===== src/rtl/uart_pkg.sv =====
// rtl/uart_pkg.sv - shared UART definitions (receive FSM states, default bit timing)
// Contents:
//   uart_rx_state_t   receive FSM state encoding; PARITY exists in every build
//   CLKS_PER_BIT_DEF  default clocks per bit (50 MHz / 115200 baud)
package uart_pkg;

    typedef enum logic [2:0] {
        IDLE,
        START,
        DATA,
        PARITY,
        STOP
    } uart_rx_state_t;

    localparam int CLKS_PER_BIT_DEF = 434;

endpackage


===== src/rtl/sync_2ff.sv =====
// rtl/sync_2ff.sv - two-flop synchronizer for a single asynchronous input
// Ports:
//   clk  input   sampling clock
//   rst  input   asynchronous active-high reset, both flops load RESET_VAL
//   d_i  input   asynchronous input
//   q_o  output  synchronized copy of d_i, two cycles late
module sync_2ff #(
    parameter logic RESET_VAL = 1'b1
) (
    input  logic clk,
    input  logic rst,
    input  logic d_i,
    output logic q_o
);

    logic meta_q;
    logic sync_q;

    always_ff @(posedge clk or posedge rst) begin
        if (rst) begin
            meta_q <= RESET_VAL;
            sync_q <= RESET_VAL;
        end else begin
            meta_q <= d_i;
            sync_q <= meta_q;
        end
    end

    assign q_o = sync_q;

endmodule


===== src/rtl/uart_rx.sv =====
// rtl/uart_rx.sv - UART receiver with single-entry holding register and error pulses
// Optional feature macro: UART_RX_PARITY_EN (adds an even parity bit and parity_err)
// Ports:
//   clk        input   system clock
//   rst        input   asynchronous active-high reset
//   rx         input   serial line, idles high, asynchronous to clk
//   rx_ready   input   consumer takes rx_data this cycle
//   rx_data    output  received byte, first bit on the wire is the LSB
//   rx_valid   output  rx_data holds an unread byte
//   busy       output  a frame is in progress
//   frame_err  output  one-cycle pulse, stop bit sampled low
//   overrun    output  one-cycle pulse, good byte dropped because holding register full
//   parity_err output  one-cycle pulse, parity mismatch (UART_RX_PARITY_EN only)
module uart_rx
    import uart_pkg::*;
#(
    parameter int CLKS_PER_BIT = CLKS_PER_BIT_DEF,
    parameter int DATA_BITS    = 8
) (
    input  logic                 clk,
    input  logic                 rst,
    input  logic                 rx,
    input  logic                 rx_ready,
    output logic [DATA_BITS-1:0] rx_data,
    output logic                 rx_valid,
    output logic                 busy,
    output logic                 frame_err,
`ifdef UART_RX_PARITY_EN
    output logic                 parity_err,
`endif
    output logic                 overrun
);

    localparam int TW = $clog2(CLKS_PER_BIT);
    localparam int IW = $clog2(DATA_BITS);

    localparam logic [TW-1:0] BIT_LAST  = TW'(CLKS_PER_BIT - 1);
    localparam logic [TW-1:0] HALF_LAST = TW'(CLKS_PER_BIT / 2 - 1);
    localparam logic [IW-1:0] IDX_LAST  = IW'(DATA_BITS - 1);

    logic                 rx_s;
    uart_rx_state_t       state_q;
    logic [TW-1:0]        timer_q;
    logic [IW-1:0]        idx_q;
    logic [DATA_BITS-1:0] shift_q;
    logic [DATA_BITS-1:0] rx_data_q;
    logic                 rx_valid_q;
    logic                 frame_err_q;
    logic                 overrun_q;
    logic                 frame_good_d;

    sync_2ff #(
        .RESET_VAL(1'b1)
    ) u_sync (
        .clk(clk),
        .rst(rst),
        .d_i(rx),
        .q_o(rx_s)
    );

`ifdef UART_RX_PARITY_EN
    logic par_bit_q;
    logic parity_err_q;
    logic par_bad_d;

    // Even parity: data bits plus parity bit must hold an even number of ones.
    assign par_bad_d    = (^shift_q) ^ par_bit_q;
    assign frame_good_d = rx_s && !par_bad_d;
`else
    assign frame_good_d = rx_s;
`endif

    always_ff @(posedge clk or posedge rst) begin
        if (rst) begin
            state_q     <= IDLE;
            timer_q     <= '0;
            idx_q       <= '0;
            shift_q     <= '0;
            rx_data_q   <= '0;
            rx_valid_q  <= 1'b0;
            frame_err_q <= 1'b0;
            overrun_q   <= 1'b0;
`ifdef UART_RX_PARITY_EN
            par_bit_q    <= 1'b0;
            parity_err_q <= 1'b0;
`endif
        end else begin
            frame_err_q <= 1'b0;
            overrun_q   <= 1'b0;
`ifdef UART_RX_PARITY_EN
            parity_err_q <= 1'b0;
`endif
            // Consumer drain; a load from a completing frame below overrides it.
            if (rx_valid_q && rx_ready) begin
                rx_valid_q <= 1'b0;
            end

            case (state_q)
                IDLE: begin
                    if (!rx_s) begin
                        state_q <= START;
                        timer_q <= '0;
                    end
                end

                START: begin
                    if (timer_q == HALF_LAST) begin
                        timer_q <= '0;
                        idx_q   <= '0;
                        // A line already back high at mid start bit was a glitch.
                        state_q <= rx_s ? IDLE : DATA;
                    end else begin
                        timer_q <= timer_q + TW'(1);
                    end
                end

                DATA: begin
                    if (timer_q == BIT_LAST) begin
                        timer_q        <= '0;
                        shift_q[idx_q] <= rx_s;
                        if (idx_q == IDX_LAST) begin
`ifdef UART_RX_PARITY_EN
                            state_q <= PARITY;
`else
                            state_q <= STOP;
`endif
                        end else begin
                            idx_q <= idx_q + IW'(1);
                        end
                    end else begin
                        timer_q <= timer_q + TW'(1);
                    end
                end

                PARITY: begin
`ifdef UART_RX_PARITY_EN
                    if (timer_q == BIT_LAST) begin
                        timer_q   <= '0;
                        par_bit_q <= rx_s;
                        state_q   <= STOP;
                    end else begin
                        timer_q <= timer_q + TW'(1);
                    end
`else
                    state_q <= IDLE;
`endif
                end

                STOP: begin
                    // Sampling mid stop bit and leaving at once keeps the
                    // second half of the stop bit free to catch a new start edge.
                    if (timer_q == BIT_LAST) begin
                        timer_q     <= '0;
                        state_q     <= IDLE;
                        frame_err_q <= !rx_s;
`ifdef UART_RX_PARITY_EN
                        parity_err_q <= par_bad_d;
`endif
                        if (frame_good_d) begin
                            if (!rx_valid_q || rx_ready) begin
                                rx_data_q  <= shift_q;
                                rx_valid_q <= 1'b1;
                            end else begin
                                overrun_q <= 1'b1;
                            end
                        end
                    end else begin
                        timer_q <= timer_q + TW'(1);
                    end
                end

                default: state_q <= IDLE;
            endcase
        end
    end

    assign rx_data   = rx_data_q;
    assign rx_valid  = rx_valid_q;
    assign busy      = (state_q != IDLE);
    assign frame_err = frame_err_q;
    assign overrun   = overrun_q;
`ifdef UART_RX_PARITY_EN
    assign parity_err = parity_err_q;
`endif

endmodule


===== config.mk =====
export PLATFORM = asap7
export DESIGN_NAME = uart_rx
export DESIGN_NICKNAME = d
export VERILOG_FILES = /design/src/rtl/uart_pkg.sv /design/src/rtl/sync_2ff.sv /design/src/rtl/uart_rx.sv
export SDC_FILE = /design/constraint.sdc
export NUM_CORES = 1
export LEC_CHECK = 0
export ABC_CLOCK_PERIOD_IN_PS = 720
export BUFFER_PORTS_ARGS = -buffer_cell BUFx2_ASAP7_75t_R
export CELL_PAD_IN_SITES_DETAIL_PLACEMENT = 0
export CELL_PAD_IN_SITES_GLOBAL_PLACEMENT = 1
export CORE_ASPECT_RATIO = 0.7
export CORE_MARGIN = 1.5
export CORE_UTILIZATION = 31
export CORNER = WC
export CTS_BUF_LIST = BUFx16f_ASAP7_75t_R
export CTS_CLUSTER_SIZE = 30
export DETAILED_ROUTE_END_ITERATION = 10
export GPL_TIMING_DRIVEN = 1
export PLACE_DENSITY = 0.52
export SYNTH_ARGS = -nofsm -noshare
export SYNTH_HDL_FRONTEND = slang
export SYNTH_SLANG_ARGS = --single-unit

===== constraint.sdc =====
# times in ps, capacitances in fF
create_clock -name clk -period 720 [get_ports clk]
set_input_delay 144 -clock clk [delete_from_list [all_inputs] [get_ports clk]]
set_output_delay 144 -clock clk [all_outputs]
set_load 10 [all_outputs]

* Yosys cells after proc, flatten, opt, wreduce, memory -nomap -nowiden
Cells that the tools add are included.
** Storage, ports and cells
- Input bits :: 4
- Bits in registers :: 36
- Logic and storage cells :: 70
- Output and inout bits :: 12
** Cells by class
- Equal/unequal tests :: 12
- Reduce and logical (&&, ||, !) cells :: 15
- Magnitude comparators :: 2
- Mux-type cells :: 29
- $add $sub $neg :: 2
** Operator list (count)
- two-way mux 9 bit :: 3
- case mux 9 bit (3 select lines) :: 1
- two-way mux 3 bit :: 8
- two-way mux 1 bit :: 12
- inequality test 2 bit (second input constant) :: 6
- case mux 3 bit (4 select lines) :: 1
- adder 9 x 1 -> 9 bit (second input constant) :: 1
- equality test 9 x 8 -> 1 bit (second input constant) :: 1
- equality test 9 bit (second input constant) :: 1
- bitwise mux 8 bit :: 1
- AND reduction 4 bit :: 2
- equality test 3 bit (second input constant) :: 2
- case mux 3 bit (2 select lines) :: 1
- nonzero test 3 bit :: 2
- AND reduction 5 bit :: 1
- less-than comparator 3 x 4 -> 1 bit (second input constant) :: 1
- AND reduction 2 bit :: 2
- adder 3 x 1 -> 3 bit (second input constant) :: 1
- demux 1 bit (select 3 bit) :: 1
- equality test 3 x 1 -> 1 bit (second input constant) :: 1
- equality test 3 x 2 -> 1 bit (second input constant) :: 1
- greater-or-equal comparator 3 x 1 -> 1 bit (second input constant) :: 1
- logical NOT 3 bit :: 1
- logical AND 1 bit :: 2
- other kinds (5) :: 6

* Longest topological paths before layout
Gate-level depths: netlist (run 1).
- Word-level depth :: 6
- Mapped depth :: 6
- Mapped depth without buffers :: 4

* Hierarchy
A second synthesis (run 1) with hierarchy kept.
** Unflattened totals
- Cell total of the unflattened synthesis :: 201
- Area total of the unflattened synthesis :: 28.868 sq um
** By module, submodules not included
- uart_rx :: area each 27.848 sq um, cells each 195, times used 1, seq. area each 12.889 sq um
- sync_2ff :: area each 1.021 sq um, cells each 6, times used 1, seq. area each 0.758 sq um

* Worst setup path after synthesis (run 1)
OpenSTA, ideal clock, no wires.
- Path kind :: reg2reg
- From :: reg state_q[2]
- To :: reg timer_q[6]
- Path buffers :: 0
- Setup time :: 36.6 ps
- Slack :: 330.6 ps
- Cell stages (with the launch flop) :: 5
- Clock period less this slack :: 389.4 ps
- Data required time :: 683.4 ps
- Data arrival time :: 352.7 ps
- Cells stage by stage :: DFFASRHQNx1 -> NAND3x2 -> OAI21x1 -> OR5x1 -> AOI21x1
** On the way
- Cells in the longest elaborated chain, start to end :: 4
- Elaborated cells between the ends (all ways) :: 9
- Classes of those cells :: eq/ne: 4; mux: 1; reduce/logical: 4
** Ends and longest elaborated chain
- from (decl) :: line uart_rx.sv:42 : uart_rx_state_t state_q;
- from (signal assigned) :: line uart_rx.sv:111 : state_q <= rx_s ? IDLE : DATA;
- equality test 3 bit or equality test 3 x 2 -> 1 bit (tied branches) :: line uart_rx.sv:98 : case (state_q)
- OR reduction 2 bit (no line)
- nonzero test 3 bit (no line)
- AND reduction 2 bit (no line)
- to (signal assigned) :: line uart_rx.sv:113 : timer_q <= timer_q + TW'(1);
- to (signal assigned) :: line uart_rx.sv:131 : timer_q <= timer_q + TW'(1);
- to (signal assigned) :: line uart_rx.sv:168 : timer_q <= timer_q + TW'(1);
- to (decl) :: line uart_rx.sv:43 : logic [TW-1:0] timer_q;
Parallel ways exist; a longest one is shown, timed or not.
A chain may end at the register's enable or synchronous reset.

* Final worst setup path (run 1)
- From :: reg state_q[2]
- To :: out busy
** On the way
- Cells in the longest elaborated chain, start to end :: 1
** Ends and longest elaborated chain
- nonzero test 3 bit :: line uart_rx.sv:179 : assign busy = (state_q != IDLE);
- to (decl) :: line uart_rx.sv:26 : output logic busy,
Every way passes these cells.

==> results.md, run 1 <==
| Parameter | Reported | Unit |
|---|---|---|
| Final setup viols | 0 | - |
| Area delta synth->final | 14.3 | % |
| Total power consumption of the routed design | 0.0000913 | W |
| Asr flop ratio synth | 100 | % |
| Hold-fix buffers at CTS | 0 | - |
| Total area of multi-input combinational cells | 15.3 | sq um |
| Die Span X | 15.1 | um |
| Number of buffers inserted by port buffering | 15 | - |
| Final estimated routing congestion in global placement | 0.518 | - |
| Flip-flop and latch count after synthesis | 36 | - |
| Initial DRC count | 43 | - |
| DRC viols | 0 | - |
| Average via count per standard cell | 6.71 | - |
| Count of boundary I/O pins | 16 | - |
| CTS tree | done | - |
| WP data arrival | 359 | ps |
| Clock insertion delay at the later pin of the skew report | 55 | ps |
| Worst setup path category | reg2out | - |
| Row count | 30 | - |
| Total placed cells including tap cells | 303 | - |
| Final critical-path required period | 503 | ps |
| Power Dens Cells | 2520 | nW/um^2 |
| Total of cells resized after clock tree synthesis | 0 | - |
| Yosys warning total | 1 | - |
| Fraction of the core area covered by cells at the end of the flow | 37.1 | % |
| Number of global-route vias before repair | 1803 | - |
| Buffer depth of the longest clock path | 2 | - |
| Cells along the critical path | NAND3x2, BUFx2 | - |
| Sequential cell area fraction in the yosys report | 43.1 | % |
| Critical-path cell with the highest stage delay | DFFASRHQNx1_ASAP7_75t_R | - |
| Total routing resource utilization after global routing | 4.45 | % |
| Fill cell count | 466 | - |
| M3 global-route usage | 6.64 | % |
| Die area | 173 | sq um |
| First-pass GRT wire length | 978 | um |
| Number of distinct library cell variants in the gate-level netlist after synthesis | 37 | - |
| Synthesized instance count | 209 | - |
| Sum of overflow across all layers after global routing | 0 | - |
| Achievable Freq | 1.99 | GHz |
| Most used routing layer in global routing | M2 | - |
| FF-to-FF path depth | 4 | - |
| Non-filler instance count after layout | 311 | - |
| Class of the worst hold path | reg2reg | - |
| RSZ-0062 raised after global routing | no | - |
| Area taken by flip-flops and latches | 13.6 | sq um |
| Transition at the pin with the smallest max-transition slack | 254 | ps |
| Post-CTS clock slew at the launch and capture registers of the worst setup and hold paths | 15 | ps |
| Total Wirelength | 612 | um |
| Summed negative setup slack over all endpoints | 0 | ps |
| Number of failing hold endpoints at the final stage | 0 | - |
| Normalized max-slew margin | 20.7 | % |
| Capture point of the worst reg-to-reg path | rx_data[5] | - |
| Category of the worst setup path capture point | primary output | - |
| Terminating pin of the worst hold path | u_sync.q_o | - |
| Cells on Worst Hold Path | 1 | - |
| Delay contributed by the slowest stage of the critical path | 153 | ps |
| Fraction of layout instances using a drive strength above 1 | 25.5 | % |
| Leakage power total | 401 | nW |
| RR Startpoint | timer_q[4] | - |
| Total number of clock tree sinks | 36 | - |
| Core footprint | 97.5 | sq um |
| Synth Flop Type | DFFASRHQNx1_ASAP7_75t_R | - |
| DPL Wire Length | 428 | um |
| Antenna Cells | 0 | - |
| Fin nets | 254 | - |
| Setup fix buffers added after clock tree synthesis | 0 | - |
| Top fanout value on the critical path | 11 | - |
| Count of vias placed by the detailed router | 2087 | - |
| Number of detailed-route iterations in the first pass | 3 | - |
| Number of buffers added by the clock tree synthesis step | 5 | - |
| Mean area per synthesized cell | 0.152 | sq um |
| CP required | 576 | ps |
| Max Cap Violations | 0 | - |
| Worst R2R Setup Slack | 258 | ps |
| Die height | 11.5 | um |
| Final-report max-slew violation count | 0 | - |
| Run status | finished, final reports clean | - |
| Kind of start point of the critical path | register | - |
| Total standard cell area after synthesis | 31.7 | sq um |
| Max IR drop VDD | 0.871 | mV |
| DRT antenna net count | 0 | - |
| Setup skew after layout | 2.75 | ps |
| M4 capacity usage during global routing | 2.00 | % |
| Final period util | 69.8 | % |
| DR WL/cell | 1.97 | um |
| Startpoint of the most critical hold path | u_sync.meta_q | - |
| Clock root buffer | BUFx16f_ASAP7_75t_R | - |
| Total number of H-tree levels | 2 | - |
| Maximum number of pins on one net before global-route repair | 37 | - |
| M2 capacity usage during global routing | 12.2 | % |
| Effective utilization at floorplan | 32.5 | % |
area by class of cell:
| class | instances | share of cell area [%] |
|---|---|---|
| clock buffer | 5 | 4.43 |
| clock inverter | 3 | 0.483 |
| inverter | 25 | 3.06 |
| multi-input combinational | 131 | 42.1 |
| sequential | 36 | 37.7 |
| tap | 60 | 4.83 |
| tie | 36 | 4.35 |
| timing repair buffer | 15 | 3.02 |
state kept, by name (all words and copies together) (netlist names):
name and count:
frame_err 1, idx_q 3, overrun 1, rx_data 8, rx_valid 1, shift_q 8, state_q 3, timer_q 9
u_sync.meta_q 1, u_sync.q_o 1
power breakdown:
part / internal [W] / switching, W / total [W]
Combinational: 0.000000211 / 0.00000207 / 0.00000256
Clock: 0.0000383 / 0.0000194 / 0.0000577
Sequential: 0.0000306 / 0.000000391 / 0.0000311
Total: 0.0000691 / 0.0000218 / 0.0000913
critical path, delay by kind of cell, from the launching register on:
kind,cells,cell delay (ps)
buf+inv,1,75
simple gates,1,73
flops,1,153
synthesized netlist by cell type, types with 2 or more instances:
cell	instances	area [sq um]
BUFx6f_ASAP7_75t_R	2	0.292
BUFx4f_ASAP7_75t_R	2	0.233
AOI21x1_ASAP7_75t_R	20	2.33
NAND2x1_ASAP7_75t_R	8	0.700
AO31x2_ASAP7_75t_R	2	0.467
AOI211x1_ASAP7_75t_R	4	0.700
NOR2x1_ASAP7_75t_R	10	0.875
OR4x1_ASAP7_75t_R	4	0.408
AND3x1_ASAP7_75t_R	4	0.350
AND5x1_ASAP7_75t_R	7	0.816
NAND3x1_ASAP7_75t_R	2	0.321
OR2x2_ASAP7_75t_R	4	0.350
OA31x2_ASAP7_75t_R	2	0.437
INVx1_ASAP7_75t_R	25	1.09
BUFx3_ASAP7_75t_R	4	0.350
AND4x1_ASAP7_75t_R	3	0.306
OR5x1_ASAP7_75t_R	6	0.700
BUFx2_ASAP7_75t_R	7	0.510
DFFASRHQNx1_ASAP7_75t_R	36	13.6
OR3x1_ASAP7_75t_R	8	0.700
OAI21x1_ASAP7_75t_R	4	0.467
AND2x2_ASAP7_75t_R	9	0.787
AO32x1_ASAP7_75t_R	4	0.467
NOR3x1_ASAP7_75t_R	4	0.642
OA211x2_ASAP7_75t_R	3	0.350
OA21x2_ASAP7_75t_R	14	1.43
per-layer routing:
layer  vias to the layer above  wire length [um]
M3                          79               246
M6                           0                 0
M7                           -                 0
M5                           0                11
M2                        1210               308
M1                         783                 -
M4                          15                45
worst max path at each step:
stage / from / slack, ps / end / cells after the start
2_1_floorplan: state_q[2] / 331 / timer_q[6] / 4
6_report: state_q[2] / 217 / busy / 2
3_3_place_gp: timer_q[4] / 262 / rx_data[0] / 4
3_5_place_dp: timer_q[4] / 258 / rx_data[2] / 4
5_1_grt: state_q[2] / 205 / busy / 2
4_1_cts: state_q[2] / 214 / busy / 2
cells by family (layout without fill, tap and decap cells):
| group | after synthesis | in the layout | synth area share [%] |
|---|---|---|---|
| AOI/OAI and AO/OA | 56 | 56 | 22.4 |
| buffers and inverters | 41 | 48 | 8.65 |
| other | 1 | 36 | 0.138 |
| DFF | 36 | 36 | 43.1 |
| and+or+nand+nor | 72 | 72 | 24.2 |
| xor gates and xnor gates | 2 | 2 | 1.06 |
| adders and majority gates | 1 | 1 | 0.414 |
cells in the final DEF (no fill, tap or decap), types with 2 or more instances in the layout:
cell,count
AO32x1_ASAP7_75t_R,4
AND4x1_ASAP7_75t_R,3
DFFASRHQNx1_ASAP7_75t_R,36
AO31x2_ASAP7_75t_R,2
OAI21x1_ASAP7_75t_R,4
AOI211x1_ASAP7_75t_R,4
AND3x1_ASAP7_75t_R,4
INVx1_ASAP7_75t_R,25
OA31x2_ASAP7_75t_R,2
OR3x1_ASAP7_75t_R,8
NAND2x1_ASAP7_75t_R,8
AND2x2_ASAP7_75t_R,9
AND5x1_ASAP7_75t_R,7
OR5x1_ASAP7_75t_R,6
NOR3x1_ASAP7_75t_R,4
OA21x2_ASAP7_75t_R,14
NOR2x1_ASAP7_75t_R,10
OR2x2_ASAP7_75t_R,4
BUFx2_ASAP7_75t_R,15
OA211x2_ASAP7_75t_R,3
OR4x1_ASAP7_75t_R,4
BUFx16f_ASAP7_75t_R,5
TIEHIx1_ASAP7_75t_R,36
NAND3x1_ASAP7_75t_R,2
INVx2_ASAP7_75t_R,2
AOI21x1_ASAP7_75t_R,20
through the flow:
| stage | area (sq um) | setup slack [ps] | hold slack [ps] |
|---|---|---|---|
| 2_1_floorplan | 33.2 | 331 | 67.2 |
| 3_5_place_dp | 34.4 | 258 | 71.3 |
| 4_1_cts | 36.2 | 214 | 71.4 |
| 5_1_grt | 36.2 | 205 | 73.5 |
| 3_3_place_gp | 34.4 | 262 | 70.8 |
| 6_report | 36.2 | 217 | 72.1 |
No activity file was read; power rests on OpenSTA's default activity.
==> run 2, diff against run 1 <==
- ABC_CLOCK_PERIOD_IN_PS: 720 -> 490
- clock period: 720 -> 490 ps (I/O delays scaled with it)
==> run 2 against run 1 <==
Combinational power rose by 57%. Clock-buffer cell count is the same. First-iteration DRC count is 56% higher. Die area unchanged. Critical path depth unchanged. Largest power group unchanged. Highest routed layer unchanged.
==> results.md, run 2 (synthesized netlist as in run 1, its figures left out) <==
| Parameter | Reported | Unit | vs previous |
|---|---|---|---|
| WP data arrival | 361 | ps | +2 ps |
| Setup skew after layout | 3.22 | ps | +0.474 ps |
| Fill cell count | 471 | - | +1.1% |
| Core footprint | 97.5 | sq um | unchanged |
| Final period util | 93.6 | % |  |
| Buffer depth of the longest clock path | 2 | - | unchanged |
| Final estimated routing congestion in global placement | 0.526 | - | +1.6% |
| Area taken by flip-flops and latches | 13.6 | sq um | unchanged |
| Count of boundary I/O pins | 16 | - | unchanged |
| Final-report max-slew violation count | 0 | - | unchanged |
| Total area of multi-input combinational cells | 15.3 | sq um | unchanged |
| Total number of H-tree levels | 2 | - | unchanged |
| Flip-flop count of the largest register, all copies and words added | 9 | - | unchanged |
| Kind of start point of the critical path | register | - |  |
| CTS tree | done | - |  |
| RSZ-0062 raised after global routing | no | - |  |
| Max IR drop VDD | 1.59 | mV | +83% |
| Worst setup path category | reg2out | - |  |
| Setup fix buffers added after clock tree synthesis | 0 | - | unchanged |
| Fraction of layout instances using a drive strength above 1 | 28.2 | % | +2.7 points |
| Die area | 173 | sq um | unchanged |
| Number of failing hold endpoints at the final stage | 0 | - | unchanged |
| DPL Wire Length | 449 | um | +4.9% |
| Effective utilization at floorplan | 32.5 | % | unchanged |
| Area delta synth->final | 16.2 | % |  |
| Total Wirelength | 613 | um | +0.16% |
| Category of the worst setup path capture point | primary output | - |  |
| Die height | 11.5 | um | unchanged |
| Clock root buffer | BUFx16f_ASAP7_75t_R | - |  |
| DR WL/cell | 1.92 | um | -2.3% |
| Sum of overflow across all layers after global routing | 0 | - | unchanged |
| Register name with the most flops | timer_q | - |  |
| Total routing resource utilization after global routing | 4.46 | % | +0.017 points |
| Top fanout value on the critical path | 11 | - | unchanged |
| Die Span X | 15.1 | um | unchanged |
| Number of detailed-route iterations in the first pass | 3 | - | unchanged |
| Normalized max-slew margin | 32.4 | % | +12 points |
| Hold-fix buffers at CTS | 0 | - | unchanged |
| Number of global-route vias before repair | 1850 | - | +2.6% |
| First-pass GRT wire length | 985 | um | +0.72% |
| Number of buffers added by the clock tree synthesis step | 5 | - | unchanged |
| Final critical-path required period | 459 | ps |  |
| Antenna Cells | 0 | - | unchanged |
| Final setup viols | 0 | - | unchanged |
| Total of cells resized after clock tree synthesis | 0 | - | unchanged |
| Commonest cells after routing, fill and taps aside | 36 x DFFASRHQNx1_ASAP7_75t_R, 36 x TIEHIx1_ASAP7_75t_R, 24 x INVx1_ASAP7_75t_R | - |  |
| Power Dens Cells | 3600 | nW/um^2 | +43% |
| Total number of clock tree sinks | 36 | - | unchanged |
| Clock insertion delay at the later pin of the skew report | 56 | ps | about the same |
| Count of vias placed by the detailed router | 2095 | - | +0.38% |
| Fin nets | 263 | - | +3.5% |
| Initial DRC count | 67 | - | +56% |
| Summed negative setup slack over all endpoints | 0 | ps | unchanged |
| DRT antenna net count | 0 | - | unchanged |
| Fraction of the core area covered by cells at the end of the flow | 37.8 | % | +0.63 points |
| Post-CTS clock slew at the launch and capture registers of the worst setup and hold paths | 14 | ps | about the same |
| Number of buffers inserted by port buffering | 15 | - | unchanged |
| DRC viols | 0 | - | unchanged |
| Run status | finished, final reports clean | - |  |
| Achievable Freq | 2.18 | GHz |  |
| Class of the worst hold path | in2reg | - |  |
| Max Cap Violations | 0 | - | unchanged |
| Leakage power total | 415 | nW | +3.5% |
| Maximum number of pins on one net before global-route repair | 31 | - | -16% |
| Average via count per standard cell | 6.57 | - | -2.1% |
| Transition at the pin with the smallest max-transition slack | 216 | ps | -37.5 ps |
| CP required | 392 | ps | -184 ps |
| Row count | 30 | - | unchanged |
## run 2: cell types whose count changed in the layout (fill, tap and decap cells not counted), sizes merged
cell	before	now
BUF	20	29
INV	28	27
## run 2: per-layer routing
layer  global-route usage, %  routed length, um  vias up
M4                      1.80                 34       12
M5                     0.966                  9        0
M7                         0                  0        -
M2                      12.4                319     1217
M6                         0                  0        0
M1                         -                  -      800
M3                      6.91                250       66
## run 2: critical path, cell delays in order, from the launching register on
cell and delay (ps):
DFFASRHQNx1_ASAP7_75t_R 153, NAND3x2_ASAP7_75t_R 74, BUFx2_ASAP7_75t_R 75
## run 2: final timing paths
path	cells past startpoint	start	to	slack, ps
min in group asynchronous	2	rst	timer_q[8]	102
worst min register to register	1	u_sync.meta_q	u_sync.q_o	70
worst max-delay path	2	state_q[2]	busy	31
worst max register to register	4	state_q[2]	state_q[0]	57
worst min-delay path	1	rx	u_sync.meta_q	46
max in group asynchronous	3	rst	timer_q[2]	264
## run 2: final cells by class
class / count / area share [%]
well taps: 60 / 4.75
tie cells: 36 / 4.28
multi-input cells: 131 / 41.4
repair buffers: 24 / 4.79
inverters: 25 / 3.01
clock buffers: 5 / 4.35
flip-flops and latches: 36 / 37.1
clock inverters: 2 / 0.317
## run 2: where the power goes
group,leakage [nW],internal (W),switching [W]
combinational,298,0.000000465,0.00000327
sequential,80.5,0.0000450,0.000000386
clock,36.8,0.0000557,0.0000273
## run 2: stage by stage
stage	hold WS, ps	power, W	instances	instance area [sq um]	setup WS (ps)
CTS	44.5	0.000134	319	36.8	30.3
detailed placement	71.3	0.0000502	312	35.1	61.7
global route	44.6	0.000137	319	36.8	18.8
floorplan	67.2	0.0000494	244	33.2	101
finish	46.4	0.000132	319	36.8	31.3
global placement	71.3	0.0000503	312	35.1	57.2
